[config.mk]
export PLATFORM = asap7
export DESIGN_NAME = param_loader
export DESIGN_NICKNAME = d
export VERILOG_FILES = /design/src/rtl/param_loader_pkg.sv /design/src/rtl/param_loader_checksum.sv /design/src/rtl/param_loader.sv
export SDC_FILE = /design/constraint.sdc
export NUM_CORES = 1
export LEC_CHECK = 0
export BUFFER_PORTS_ARGS = -buffer_cell BUFx4_ASAP7_75t_R
export CAP_MARGIN = 20
export CORE_ASPECT_RATIO = 0.6
export CORE_MARGIN = 1.2
export CORE_UTILIZATION = 52
export CORNER = WC
export DETAILED_ROUTE_END_ITERATION = 10
export MAX_ROUTING_LAYER = M5
export PLACE_DENSITY_LB_ADDON = 0.15
export SLEW_MARGIN = 20
export SYNTH_ARGS = -nofsm -noshare
export SYNTH_HDL_FRONTEND = slang
export SYNTH_SLANG_ARGS = --single-unit
[constraint.sdc]
# times in ps, capacitances in fF
create_clock -name i_clk -period 2400 [get_ports i_clk]
set_clock_uncertainty 20 [all_clocks]
set_input_delay 0 -clock i_clk [delete_from_list [all_inputs] [get_ports i_clk]]
set_output_delay 0 -clock i_clk [all_outputs]
set_load 10 [all_outputs]
[src/rtl/param_loader_pkg.sv]
// Shared types and sizing for the parameter-memory loader.
package param_loader_pkg;

  typedef logic [15:0] Param_t;
  typedef logic [15:0] ParamAddr_t;

  localparam int unsigned CIM_PARAMS_BANK_SIZE_NUM_WORD = 256;
  localparam int unsigned CSUM_W = 32;

  typedef enum logic [2:0] {
    StIdle,
    StLoad,
    StVerify,
    StDrain,
    StCheck
  } ParamLoaderState_t;

  typedef enum logic [1:0] {
    ErrNone  = 2'd0,
    ErrRange = 2'd1,
    ErrCsum  = 2'd2
  } ParamLoadErr_t;

endpackage

[src/rtl/param_loader_checksum.sv]
// Modular running sum of zero-extended data words.
module param_checksum #(
  parameter int unsigned DATA_W = 16,
  parameter int unsigned CSUM_W = 32
) (
  input  logic              i_clk,
  input  logic              i_rst,
  input  logic              i_clr,
  input  logic              i_add_en,
  input  logic [DATA_W-1:0] i_data,
  output logic [CSUM_W-1:0] o_sum
);

  logic [CSUM_W-1:0] r_sum;

  always_ff @(posedge i_clk) begin
    if (i_rst || i_clr) begin
      r_sum <= '0;
    end else if (i_add_en) begin
      r_sum <= r_sum + CSUM_W'(i_data);
    end
  end

  assign o_sum = r_sum;

endmodule

[src/rtl/param_loader.sv]
// Streams parameter words into the banked parameter memory and optionally
// reads the range back to confirm it against the load-time checksum.
module param_loader #(
  parameter int unsigned DATA_W     = $bits(param_loader_pkg::Param_t),
  parameter int unsigned ADDR_W     = $bits(param_loader_pkg::ParamAddr_t),
  parameter int unsigned BANK_DEPTH = param_loader_pkg::CIM_PARAMS_BANK_SIZE_NUM_WORD,
  parameter int unsigned CSUM_W     = param_loader_pkg::CSUM_W
) (
  input  logic              i_clk,
  input  logic              i_rst,
  input  logic              i_start,
  input  logic [ADDR_W-1:0] i_base_addr,
  input  logic [ADDR_W-1:0] i_num_words,
  input  logic              i_verify_en,
  input  logic              i_in_valid,
  input  logic [DATA_W-1:0] i_in_data,
  output logic              o_in_ready,
  output logic              o_mem_chip_en,
  output logic              o_mem_write_en,
  output logic [ADDR_W-1:0] o_mem_write_addr,
  output logic [DATA_W-1:0] o_mem_write_data,
  output logic              o_mem_read_en,
  output logic [ADDR_W-1:0] o_mem_read_addr,
  input  logic [DATA_W-1:0] i_mem_read_data,
  output logic              o_busy,
  output logic              o_done,
  output logic [1:0]        o_err_code
);
  import param_loader_pkg::*;

  localparam logic [ADDR_W:0] LimitWords = (ADDR_W + 1)'(2 * BANK_DEPTH);

  ParamLoaderState_t r_state, w_state_next;
  ParamLoadErr_t     r_err, w_err_next;

  logic [ADDR_W-1:0] r_base, r_num, r_wr_cnt, r_rd_cnt;
  logic              r_verify, r_busy, r_done, r_rd_vld;
  logic              r_wr_en;
  logic [ADDR_W-1:0] r_wr_addr;
  logic [DATA_W-1:0] r_wr_data;

  logic              w_start_ok, w_range_bad, w_in_ready, w_hs, w_load_end, w_rd_active;
  logic [ADDR_W:0]   w_end;
  logic [CSUM_W-1:0] w_load_sum, w_verify_sum;

  // Range test carries one extra bit so base+num cannot wrap past the limit.
  assign w_end       = {1'b0, i_base_addr} + {1'b0, i_num_words};
  assign w_range_bad = w_end > LimitWords;
  assign w_in_ready  = (r_state == StLoad) && (r_wr_cnt != r_num);
  assign w_hs        = i_in_valid && w_in_ready;
  assign w_load_end  = (r_state == StLoad) && (r_wr_cnt == r_num);
  assign w_rd_active = (r_state == StVerify);

  always_comb begin
    w_state_next = r_state;
    w_err_next   = r_err;
    w_start_ok   = 1'b0;
    unique case (r_state)
      StIdle: begin
        if (i_start) begin
          w_start_ok = 1'b1;
          w_err_next = ErrNone;
          if (i_num_words == '0) begin
            w_state_next = StIdle;
          end else if (w_range_bad) begin
            w_err_next = ErrRange;
          end else begin
            w_state_next = StLoad;
          end
        end
      end
      StLoad: begin
        if (w_load_end) w_state_next = r_verify ? StVerify : StIdle;
      end
      StVerify: begin
        if (r_rd_cnt == r_num - ADDR_W'(1)) w_state_next = StDrain;
      end
      StDrain: w_state_next = StCheck;
      StCheck: begin
        w_state_next = StIdle;
        if (w_load_sum != w_verify_sum) w_err_next = ErrCsum;
      end
      default: w_state_next = StIdle;
    endcase
  end

  always_ff @(posedge i_clk) begin
    if (i_rst) r_state <= StIdle;
    else       r_state <= w_state_next;
  end

  always_ff @(posedge i_clk) begin
    if (i_rst) begin
      r_err     <= ErrNone;
      r_base    <= '0;
      r_num     <= '0;
      r_verify  <= 1'b0;
      r_wr_cnt  <= '0;
      r_rd_cnt  <= '0;
      r_busy    <= 1'b0;
      r_done    <= 1'b0;
      r_rd_vld  <= 1'b0;
      r_wr_en   <= 1'b0;
      r_wr_addr <= '0;
      r_wr_data <= '0;
    end else begin
      r_err    <= w_err_next;
      r_busy   <= (w_state_next != StIdle) && (w_state_next != StCheck);
      r_done   <= (w_start_ok && (w_state_next == StIdle)) || (w_load_end && !r_verify);
      r_rd_vld <= w_rd_active;
      // Write bus idles at zero so the memory never sees stale address/data.
      r_wr_en   <= w_hs;
      r_wr_addr <= w_hs ? r_base + r_wr_cnt : '0;
      r_wr_data <= w_hs ? i_in_data : '0;
      if (w_start_ok) begin
        r_base   <= i_base_addr;
        r_num    <= i_num_words;
        r_verify <= i_verify_en;
        r_wr_cnt <= '0;
        r_rd_cnt <= '0;
      end
      if (w_hs)        r_wr_cnt <= r_wr_cnt + ADDR_W'(1);
      if (w_rd_active) r_rd_cnt <= r_rd_cnt + ADDR_W'(1);
    end
  end

  param_checksum #(
    .DATA_W(DATA_W),
    .CSUM_W(CSUM_W)
  ) u_load_csum (
    .i_clk   (i_clk),
    .i_rst   (i_rst),
    .i_clr   (w_start_ok),
    .i_add_en(w_hs),
    .i_data  (i_in_data),
    .o_sum   (w_load_sum)
  );

  param_checksum #(
    .DATA_W(DATA_W),
    .CSUM_W(CSUM_W)
  ) u_verify_csum (
    .i_clk   (i_clk),
    .i_rst   (i_rst),
    .i_clr   (w_start_ok),
    .i_add_en(r_rd_vld),
    .i_data  (i_mem_read_data),
    .o_sum   (w_verify_sum)
  );

  assign o_in_ready       = w_in_ready;
  assign o_busy           = r_busy;
  assign o_mem_chip_en    = r_busy;
  assign o_mem_write_en   = r_wr_en;
  assign o_mem_write_addr = r_wr_addr;
  assign o_mem_write_data = r_wr_data;
  assign o_mem_read_en    = w_rd_active;
  assign o_mem_read_addr  = w_rd_active ? r_base + r_rd_cnt : '0;
  // CHECK lasts one cycle, so its verdict is presented directly alongside done.
  assign o_done           = r_done || (r_state == StCheck);
  assign o_err_code       = (r_state == StCheck) ? w_err_next : r_err;

endmodule

Word level (Yosys, flattened, before mapping)
Index checks and enable logic that the tools add are counted.
Storage, ports and cells
  latch bits: 0
  bits in writable memories: 0
  output and inout port bits: 56
  flip-flop bits (word level): 170
  logic and storage cells: 70
  ROM bits: 0
  memories: 0
Operators by class
  bitwise gates (word level): 1
  muxes and demuxes: 19
  eq/ne operators: 9
  multiply operators: 0
  $add $sub $neg: 8
  magnitude comparators: 1
  shift-type cells: 0
  reduce and logical (&&, ||, !) cells: 17
  div/mod/pow operators: 0
Operators with widths (count)
  $add 32x16->32: 2
  $mux 16: 4
  $add 16x1->16 const B: 2
  $add 16x16->16: 2
  $eq 16x16->1: 2
  $ne 32x32->1: 1
  $add 16x16->17: 1
  $gt 17x10->1 const B: 1
  $logic_not 16->1: 1
  $ne 16x16->1: 1
  $sub 16x1->16 const B: 1
  $mux 3: 5
  $pmux 3 s4: 1
  $mux 2: 4
  $eq 3x2->1 const B: 2
  $logic_and 1x1->1: 6
  $logic_not 3->1: 2
  $mux 1: 4
  $pmux 2 s2: 1
  $reduce_bool 2->1: 2
  $eq 3x1->1 const B: 1
  $eq 3x3->1 const B: 1
  $logic_or 1x1->1: 3
  $ne 3x3->1 const B: 1
  4 further kinds: 4

Longest topological paths before layout
Gate-level depths: netlist of run 1.
  depth after elaboration: 9
  mapped depth: 19
  depth with buffers taken out: 18

Modules after synthesis
Synthesis of run 1 repeated with hierarchy kept, for this count alone.
Unflattened totals
  cell total of the unflattened synthesis: 1722
  area total of the unflattened synthesis: 209.077 sq um
Modules (own cells, without submodules)
  param_loader: area each 124.630 sq um, cells an instance 1008, times used 1, sequential area each 30.910 sq um
  param_checksum: area each 42.224 sq um, cells an instance 357, times used 2, sequential area each 9.331 sq um

Worst setup path after synthesis of run 1
OpenSTA, ideal clock, no wires.
  path type: register -> register
  start: register r_wr_cnt[1]
  end: register r_wr_addr[14], in the netlist o_mem_write_addr[14]
  arrival time: 838.8 ps
  required time: 2351.9 ps
  setup time: 28.1 ps
  period minus slack after synthesis: 887.0 ps
  stages on the path, launching flop included: 19
  path slack: 1513.0 ps
  cell sequence: DFFHQNx1 INVx1 FAx1 MAJx2 MAJx2 INVx1 FAx1 INVx1 FAx1 MAJx2 MAJx2 MAJx2 MAJx2 MAJx2 MAJx2 MAJx2 MAJx2 XNOR2x2 AND2x2
On the way
  longest elaborated chain between the ends: 5
  elaborated cells on any way between the ends: 6
  classes of those cells: 1 x add/sub; 1 x eq/ne; 1 x bitwise; 3 x reduce/logical
Ends and longest elaborated chain
  from (decl): RTL line param_loader.sv:36  | logic [ADDR_W-1:0] r_base, r_num, r_wr_cnt, r_rd_cnt;
  from (signal assigned): RTL line param_loader.sv:122  | if (w_hs) r_wr_cnt <= r_wr_cnt + ADDR_W'(1);
  parallel branches: the longest is 5 deep, another holds $add 16x16->16
  to (signal assigned): RTL line param_loader.sv:113  | r_wr_addr <= w_hs ? r_base + r_wr_cnt : '0;
  to (decl): RTL line param_loader.sv:39  | logic [ADDR_W-1:0] r_wr_addr;
Parallel ways; which one is timed is not known.
A chain may end at the register's enable or synchronous reset.

Final worst setup path of run 1
  start: register r_rd_cnt[0]
  end: output o_mem_read_addr[15]
On the way
  longest elaborated chain between the ends: 2
Ends and longest elaborated chain
  from (decl): RTL line param_loader.sv:36
  from (signal assigned): RTL line param_loader.sv:123  | if (w_rd_active) r_rd_cnt <= r_rd_cnt + ADDR_W'(1);
  $add 16x16->16: RTL line param_loader.sv:158  | assign o_mem_read_addr = w_rd_active ? r_base + r_rd_cnt : '0;
  $mux 16: RTL line param_loader.sv:158
  to (decl): RTL line param_loader.sv:23  | output logic [ADDR_W-1:0] o_mem_read_addr,
No other way between the ends.

==> results of run 1 <==
-- repair_timing --
item | in CTS | in global routing
endpoints found under the hold margin | 101 | 0
resized for setup | 0 | 0
hold buffers | 208 | 0
-- registers in the layout, indices dropped and copies added (netlist names), 2 cells and up --
register and count:
u_load_csum.o_sum 32, u_verify_csum.o_sum 32, o_mem_write_addr 16, o_mem_write_data 16, r_base 16, r_num 16
r_rd_cnt 16, r_wr_cnt 16, r_state 3, r_err 2
-- final timing paths --
path | start | end | slack, ps | cells after the start
worst max-delay path | r_rd_cnt[0] | o_mem_read_addr[15] | 1345 | 18
worst max register to register | r_wr_cnt[0] | o_mem_write_addr[14] | 1462 | 18
worst min register to register | u_load_csum.o_sum[30] | u_load_csum.o_sum[30] | 70 | 1
worst min-delay path | i_base_addr[14] | r_base[14] | 6 | 5
-- cell type report --
type | count | area (um^2)
multi-input combinational | 1018 | 116
timing repair buffer | 340 | 28.4
fill | 1793 | 133
tap | 106 | 3.09
inverter | 151 | 6.60
clock buffer | 27 | 7.44
clock inverter | 5 | 0.452
sequential | 170 | 49.6
-- cell usage after synthesis --
library cell  number  area [um^2]
AND4x1            25         2.55
AO33x2             1        0.146
AND2x2            90         7.87
OAI21x1           55         6.42
OA21x2            24         2.45
BUFx4f             4        0.467
AOI21x1           32         3.73
OA211x2           68         7.93
NOR3x1             6        0.962
BUFx2            119         8.68
OA22x2             7         1.02
OR4x1             25         2.55
XNOR2x1            7         1.22
XOR2x2            45         7.22
AO22x1            13         1.71
MAJx2             56         7.35
AO31x2             8         1.87
DFFHQNx1         170         49.6
BUFx6f             5        0.729
AO21x1            69         6.04
AOI211x1           6         1.05
NAND2x2            1        0.146
NOR2x1            40         3.50
AO221x1            6        0.875
OA222x2            1        0.175
OR2x2             42         3.67
AND5x1             9         1.05
XNOR2x2          115         18.4
NAND3x1            4        0.642
INVx1            151         6.60
FAx1              10         2.04
AOI22x1            1        0.146
NAND2x1           77         6.74
OA221x2            2        0.467
OR3x1             88         7.70
AO32x1            10         1.17
AO21x2             1        0.102
AND3x1            63         5.51
OR5x1              8        0.933
OAI22x1            1        0.146
AOI221x1           2        0.408
-- cell families (layout without fill, tap and decap cells) --
kind of cell | count (synthesis) | after routing | share of synthesized area, %
xor+xnor | 167 | 167 | 14.8
simple gates | 478 | 478 | 24.1
buf+inv | 279 | 523 | 9.05
flops | 170 | 170 | 27.2
fa+ha+maj | 66 | 66 | 5.16
compound gates | 307 | 307 | 19.7
-- through the flow --
step	util, %	total power (W)	setup WS (ps)
final	61.4	0.000181	1345
after global routing	61.4	0.000185	1325
after global placement	54.7	0.0000968	1471
after detailed placement	54.7	0.0000970	1466
after CTS	61.4	0.000181	1343
after floorplan	-	0.0000921	1513
-- routing by layer --
layer | up-vias | share of wire [%] | global-route usage (%)
M7 | - | 0 | -
M6 | 0 | 0 | -
M5 | 0 | 2.4 | 2.36
M4 | 104 | 12 | 3.72
M3 | 826 | 40 | 18.4
M2 | 7586 | 46 | 31.0
M1 | 5393 | - | -
-- where the power goes --
| group | total (W) | switching (W) | internal [W] |
|---|---|---|---|
| Clock | 0.0000813 | 0.0000289 | 0.0000523 |
| Sequential | 0.0000702 | 0.00000246 | 0.0000673 |
| Combinational | 0.0000295 | 0.0000115 | 0.0000157 |
| Total | 0.000181 | 0.0000428 | 0.000135 |
-- tightest hold or removal path, cell delays in order --
cell and delay (ps):
BUFx2 19, BUFx4 33, BUFx2 25, OA211x2 35, BUFx2 24
==> reports/qor.csv, run 1 <==
metric;value;unit
normalized max-slew margin;27.3;%
Fin Hold WS;5.53;ps
total power divided by cell area;856;nW/um^2
Clock Tree Buf Depth;2;
overall die width;26.6;um
number of failing hold endpoints at the final stage;0;
type of the tightest min-delay check;input port to register;
number of flip-flops and latches in the synthesized netlist;170;
critical path class;register to primary output;
slowest CP cell;DFFHQNx1;
most frequent cells in the layout;217 x BUFx2, 169 x DFFHQNx1, 151 x INVx1, 124 x BUFx4, 115 x XNOR2x2;
count of mapped cells out of synthesis;1467;
Area Overhead vs Synth;16.2;%
number of nets in the synthesized netlist;1546;
placed cell count;1577;
total routed wire length on the M2 layer;1.92;mm
number of global-route vias before repair;12100;
wire length of the first global-routing pass;6.43;mm
max incr delay on CP;120;ps
final instance count without filler cells;1817;
IR Drop Worst-Case VDD;0.461;mV
critical path cell sequence;NOR2x1, FAx1, MAJx2, MAJx2, INVx1, FAx1, MAJx2, OA221x2, OA22x2, MAJx2, MAJx2, MAJx2, MAJx2, MAJx2, MAJx2, XNOR2x2, AND2x2, BUFx4;
Least-Margin Pin Slew;233;ps
leakage power total;2950;nW
maximum clock frequency;948;MHz
count of final max-slew check failures;0;
Boundary Pins;125;
Die Height;16.9;um
total length of routed M4 wires;493;um
cell at the root of the clock tree;BUFx8;
clk sinks;170;
Detailed Route Iter0 Violations;310;
GPL Wtd Cong;0.643;
data required time at the worst endpoint;2380;ps
total of max-cap violations;0;
clock-pin transition on the worst setup and hold timing paths;20;ps
number of nets with antenna violations after detailed routing;0;
total of endpoints with negative setup slack in the final report;0;
sum of routed wire length over all layers;4.20;mm
effective utilization at floorplan;52.8;%
ANT cells;0;
crit-path max FO;9;
startpoint kind of the worst setup timing path;register;
post-layout min period;1055;ps
warning count from the yosys run;1;
number of distinct library cells after synthesis;41;
fraction of final layout cells sized beyond drive strength 1;48.7;%
Cell Area, Placed;188;um^2
Post-Synthesis Cell Area;182;um^2
number of core rows;53;
maximum level of the CTS H-tree;4;
aggregate global-route resource usage;14.7;%
final routed wire length divided by cell count;2.31;um
status;finished, final reports clean;
DRC;0;
Worst Path Buf+Inv;2;
kind of capture point of the worst setup path;primary output;
post-CTS setup-driven buffer insertion count;0;
sum of overflow across all layers after global routing;0;
leading cell type in the layout, fill and taps excluded;BUFx2;
post-route clock period utilization;43.9;%
Worst-Skew Late Latency;118;ps
cell repeated most along the worst path;MAJx2;
summed negative setup slack over all endpoints;0;ps
total via count after detailed routing;13900;
sequential share of the synthesized area;27.2;%
Non-Filler Cell Area, Final;212;um^2
Pre-antenna DRT Iters;4;
Post-Synthesis Mean Instance Area;0.124;um^2
die outline area;448;um^2
data arrival time of the critical path;1035;ps
area of the placeable core;345;um^2
number of nets in the final layout;1777;
DP Wirelength;3.07;mm
per-cell via count in the routed design;7.65;
category of cells accounting for the largest share of critical-path delay;adder cells;
number of buffers added by the clock tree synthesis step;17;
number of port buffers;124;
TritonCTS clock tree;built;
RSZ-0062 raised after global routing;no;
M3 WL;1.69;mm
largest net degree at the start of global routing;49;
Power figures use the tool's default switching activity.
==> inputs of run 2 (changes only) <==
==> constraint.sdc (replaced) <==
# times in ps, capacitances in fF
create_clock -name i_clk -period 980 [get_ports i_clk]
set_clock_uncertainty 20 [all_clocks]
set_input_delay 0 -clock i_clk [delete_from_list [all_inputs] [get_ports i_clk]]
set_output_delay 0 -clock i_clk [all_outputs]
set_load 10 [all_outputs]
==> reports/qor.csv, run 2 (synthesis results as in run 1) <==
metric;value;unit
status;finished, final reports clean;
largest net degree at the start of global routing;58;
category of cells accounting for the largest share of critical-path delay;adder cells;
ANT cells;0;
area used by multi-input combinational logic;116;um^2
placed cell count;1580;
Detailed Route Iter0 Violations;378;
cell repeated most along the worst path;MAJx2;
post-layout min period;967;ps
wire length of the first global-routing pass;6.43;mm
final-layout fill cell count;1780;
sum of overflow across all layers after global routing;0;
post-layout total power;0.000433;W
Pre-antenna DRT Iters;4;
number of nets in the final layout;1790;
maximum clock frequency;1030;MHz
effective utilization at floorplan;52.8;%
launch instance of the worst register-to-register path;r_base[0];
count of final max-slew check failures;0;
Crit. Startpoint;r_base[0];
leading cell type in the layout, fill and taps excluded;BUFx2;
kind of capture point of the worst setup path;primary output;
critical path depth in cells;18;
crit-path max FO;2;
number of failing hold endpoints at the final stage;0;
normalized max-slew margin;22.2;%
Critical path destination;o_mem_read_addr[15];
type of the tightest min-delay check;input port to register;
data required time at the worst endpoint;960;ps
total of endpoints with negative setup slack in the final report;0;
area taken by flip-flops and latches;49.6;um^2
total power divided by cell area;2040;nW/um^2
Boundary Pins;125;
max incr delay on CP;86;ps
DP Wirelength;3.03;mm
critical path cell sequence;NOR2x1, FAx1, MAJx2, MAJx2, INVx2, FAx1, MAJx2, OA221x2, OA22x2, MAJx2, MAJx2, MAJx2, MAJx2, MAJx2, MAJx2, XNOR2x2, AND2x4, BUFx12f;
fraction of the core area covered by cells at the end of the flow;61.7;%
Worst Path Buf+Inv;2;
area of the placeable core;345;um^2
clock-pin transition on the worst setup and hold timing paths;20;ps
Area Overhead vs Synth;16.8;%
startpoint kind of the worst setup timing path;register;
RSZ-0062 raised after global routing;yes;
final instance count without filler cells;1830;
total of max-cap violations;0;
number of global-route vias before repair;12400;
fraction of final layout cells sized beyond drive strength 1;49.3;%
leakage power total;2980;nW
critical path class;register to primary output;
data arrival time of the critical path;947;ps
slowest CP cell;DFFHQNx1;
aggregate global-route resource usage;14.6;%
sum of routed wire length over all layers;4.20;mm
clk sinks;170;
depth of the worst register-to-register path;20;
Clock Tree Buf Depth;2;
number of nets with antenna violations after detailed routing;0;
Least-Margin Pin Slew;249;ps
maximum level of the CTS H-tree;4;
IR Drop Worst-Case VDD;1.27;mV
die outline area;448;um^2
Fin Hold WS;6.84;ps
overall die width;26.6;um
TritonCTS clock tree;built;
minimum setup slack among reg-to-reg paths;24;ps
reg-to-reg critical path endpoint;o_mem_write_addr[14];
number of port buffers;124;
post-route clock period utilization;98.7;%
cell at the root of the clock tree;BUFx8;
Die Height;16.9;um
per-cell via count in the routed design;7.59;
Worst-Skew Late Latency;116;ps
number of buffers added by the clock tree synthesis step;17;
final routed wire length divided by cell count;2.30;um
number of core rows;53;
GPL Wtd Cong;0.646;
DRC;0;
total via count after detailed routing;13900;
most frequent cells in the layout;226 x BUFx2, 169 x DFFHQNx1, 148 x INVx1, 123 x BUFx4, 115 x XNOR2x2;
## run 2: cell types whose count changed in the layout (fill, tap and decap cells not counted), sizes merged
cell  before  now
BUF      367  379
INV      156  157
## run 2: per-layer routing
metal	global-route usage, %	share of wire, %	vias up	wire length, um
M1	-	-	5419	-
M5	2.01	2.4	0	99
M2	31.0	46	7481	1920
M6	-	0	0	0
M4	3.68	12	106	494
M3	18.5	40	882	1690
M7	-	0	-	0
## run 2: tightest hold or removal path: stages
cell and delay [ps]:
BUFx2 20, BUFx4 39, BUFx2 30, XNOR2x2 34
OAI21x1 13, AND3x1 24
## run 2: what timing repair did
item                                    CTS  global route
hold endpoints to repair                119             0
endpoints found under the setup margin    1             1
pin swaps                                 3             5
hold buffers                            207             0
setup buffers                             7             4
## run 2: worst min path at each step
| stage | from | end | cells past startpoint |
|---|---|---|---|
| floorplan | i_in_data[0] | o_mem_write_data[0] | 1 |
| global placement | i_in_data[5] | o_mem_write_data[5] | 2 |
| detailed placement | i_in_data[5] | o_mem_write_data[5] | 2 |
| CTS | i_mem_read_data[6] | u_verify_csum.o_sum[6] | 6 |
| global route | i_base_addr[6] | r_base[6] | 5 |
| finish | i_mem_read_data[6] | u_verify_csum.o_sum[6] | 6 |
## run 2: final cells by class
type                       count  share of cell area [%]
multi-input combinational   1018                    54.6
clock inverter                 6                   0.233
inverter                     151                    3.13
tap                          106                    1.45
clock buffer                  26                    3.35
sequential                   170                    23.3
timing repair buffer         353                    13.9
## run 2: report_power, final
group,switching [W],internal (W)
sequential,0.00000582,0.000165
combinational,0.0000283,0.0000386
clock,0.0000703,0.000122
total,0.000104,0.000326
## run 2: metrics by stage
| stage | setup TNS [ps] | setup slack [ps] | instance area, um^2 |
|---|---|---|---|
| after detailed placement | 0 | 57.3 | 189 |
| final | 0 | 12.8 | 213 |
| after global routing | -13.4 | -10.9 | 213 |
| after global placement | 0 | 66.6 | 189 |
| after CTS | 0 | 2.80 | 212 |
| after floorplan | 0 | 93.0 | 182 |
==> inputs of run 3 (changes only) <==
--- a/config.mk
+++ b/config.mk
@@ -14,6 +14,7 @@
 export DETAILED_ROUTE_END_ITERATION = 10
 export MAX_ROUTING_LAYER = M5
 export PLACE_DENSITY_LB_ADDON = 0.15
+export RECOVER_POWER = 50
 export SLEW_MARGIN = 20
 export SYNTH_ARGS = -nofsm -noshare
 export SYNTH_HDL_FRONTEND = slang
==> reports/qor.csv, run 3 (synthesis results as in run 1) <==
metric;value;unit
status;finished with violations;
violations in the final reports;max-slew violations;
area taken by flip-flops and latches;49.6;um^2
least setup slack across all paths after layout;12.2;ps
final routed wire length divided by cell count;2.30;um
source of the worst hold timing path;i_mem_read_data[6];
normalized max-slew margin;-12.1;%
launch instance of the worst register-to-register path;r_base[0];
summed negative setup slack over all endpoints;0;ps
per-cell via count in the routed design;7.60;
Pre-antenna DRT Iters;4;
critical path cell sequence;NOR2x1, FAx1, MAJx2, MAJx2, INVx2, FAx1, MAJx2, OA221x2, OA22x2, MAJx2, MAJx2, MAJx2, MAJx2, MAJx2, MAJx2, XNOR2x2, AND2x4, BUFx12f;
wire length of the first global-routing pass;6.43;mm
number of port buffers;124;
leakage power total;2910;nW
max incr delay on CP;86;ps
area of the placeable core;345;um^2
number of buffers added by the clock tree synthesis step;17;
maximum level of the CTS H-tree;4;
data required time at the worst endpoint;960;ps
total of max-cap violations;0;
cell repeated most along the worst path;MAJx2;
count of final max-slew check failures;58;
Clock Tree Buf Depth;2;
kind of capture point of the worst setup path;primary output;
post-layout min period;968;ps
clk sinks;170;
crit-path max FO;2;
Worst-Skew Late Latency;116;ps
Detailed Route Iter0 Violations;356;
fraction of final layout cells sized beyond drive strength 1;49.3;%
number of nets with antenna violations after detailed routing;0;
largest net degree at the start of global routing;58;
DP Wirelength;3.03;mm
critical path class;register to primary output;
sum of overflow across all layers after global routing;0;
DRC;0;
most frequent cells in the layout;267 x BUFx2, 169 x DFFHQNx1, 148 x INVx1, 115 x XNOR2x2, 89 x AND2x2;
Cells on Worst Hold Path;6;
endpoint of the worst hold path;u_verify_csum.o_sum[6];
type of the tightest min-delay check;input port to register;
Die Height;16.9;um
total routed wire length on the M2 layer;1.93;mm
post-layout total power;0.000433;W
Area Overhead vs Synth;16.1;%
ANT cells;0;
Cell Area, Placed;189;um^2
startpoint kind of the worst setup timing path;register;
total length of routed M4 wires;487;um
post-route clock period utilization;98.8;%
minimum setup slack among reg-to-reg paths;22;ps
data arrival time of the critical path;948;ps
minimum setup slack after placement;57.3;ps
fraction of the core area covered by cells at the end of the flow;61.3;%
GPL Wtd Cong;0.646;
number of nets in the final layout;1790;
total via count after detailed routing;13900;
sum of routed wire length over all layers;4.21;mm
Least-Margin Pin Slew;359;ps
total power divided by cell area;2050;nW/um^2
area used by multi-input combinational logic;116;um^2
Non-Filler Cell Area, Final;211;um^2
slowest CP cell;DFFHQNx1;
final-layout fill cell count;1800;
IR Drop Worst-Case VDD;1.28;mV
total of endpoints with negative setup slack in the final report;0;
maximum clock frequency;1030;MHz
category of cells accounting for the largest share of critical-path delay;adder cells;
number of failing hold endpoints at the final stage;0;
clock-pin transition on the worst setup and hold timing paths;21;ps
Boundary Pins;125;
TritonCTS clock tree;built;
cell at the root of the clock tree;BUFx8;
number of global-route vias before repair;12400;
reg-to-reg critical path endpoint;o_mem_write_addr[14];
Worst Path Buf+Inv;2;
overall die width;26.6;um
die outline area;448;um^2
effective utilization at floorplan;52.8;%
number of core rows;53;
RSZ-0062 raised after global routing;yes;
M3 WL;1.69;mm
leading cell type in the layout, fill and taps excluded;BUFx2;
aggregate global-route resource usage;14.6;%
depth of the worst register-to-register path;20;
==> run 3: cell count changes in the layout (fill, tap and decap cells not counted) <==
cell,previous run,this run
BUFx4,123,83
BUFx3,2,1
BUFx2,226,267
==> run 3: tightest hold or removal path: stages <==
cell and delay [ps]:
BUFx2 20, BUFx4 39, BUFx2 31, XNOR2x2 34, OAI21x1 12, AND3x1 24
==> run 3: final cells by class <==
cell class | instances | area share [%]
sequential | 170 | 23.5
tap | 106 | 1.46
inverter | 151 | 3.15
clock inverter | 6 | 0.235
clock buffer | 26 | 3.37
timing repair buffer | 353 | 13.5
multi-input combinational | 1018 | 54.9
==> run 3: per-stage QoR <==
step	cells	hold slack (ps)
final	1830	6.85
after global routing	1830	7.16
after CTS	1826	2.23
after detailed placement	1580	31.1
after global placement	1580	31.2
after floorplan	1467	-9.06
==> run 3: how the worst max path moves through the flow <==
stage / endpoint / from / cells past startpoint
after floorplan: o_mem_write_addr[14] / r_wr_cnt[1] / 18
after CTS: o_mem_read_addr[15] / r_base[0] / 18
final: o_mem_read_addr[15] / r_base[0] / 18
after global placement: o_mem_read_addr[15] / r_base[0] / 18
after global routing: o_mem_read_addr[15] / r_base[0] / 18
after detailed placement: o_mem_read_addr[15] / r_rd_cnt[1] / 18
==> run 3: routing by layer <==
layer | up-vias | part of all wire, % | global-route usage (%)
M1 | 5419 | - | -
M2 | 7509 | 46 | 31.0
M3 | 870 | 40 | 18.5
M4 | 110 | 12 | 3.68
M5 | 0 | 2.4 | 2.01
M6 | 0 | 0 | -
M7 | - | 0 | -
==> run 3: what timing repair did <==
action                                 in CTS  in global routing
setup endpoints to repair                   1                  1
pin swaps                                   3                  5
endpoints found under the hold margin     119                  0
hold buffers                              207                  0
setup buffers                               7                  4
==> run 3: report_power, final <==
part	total [W]	switching (W)	internal [W]
logic	0.0000693	0.0000283	0.0000387
clock network	0.000193	0.0000705	0.000122
registers	0.000171	0.00000582	0.000165
total	0.000433	0.000105	0.000326
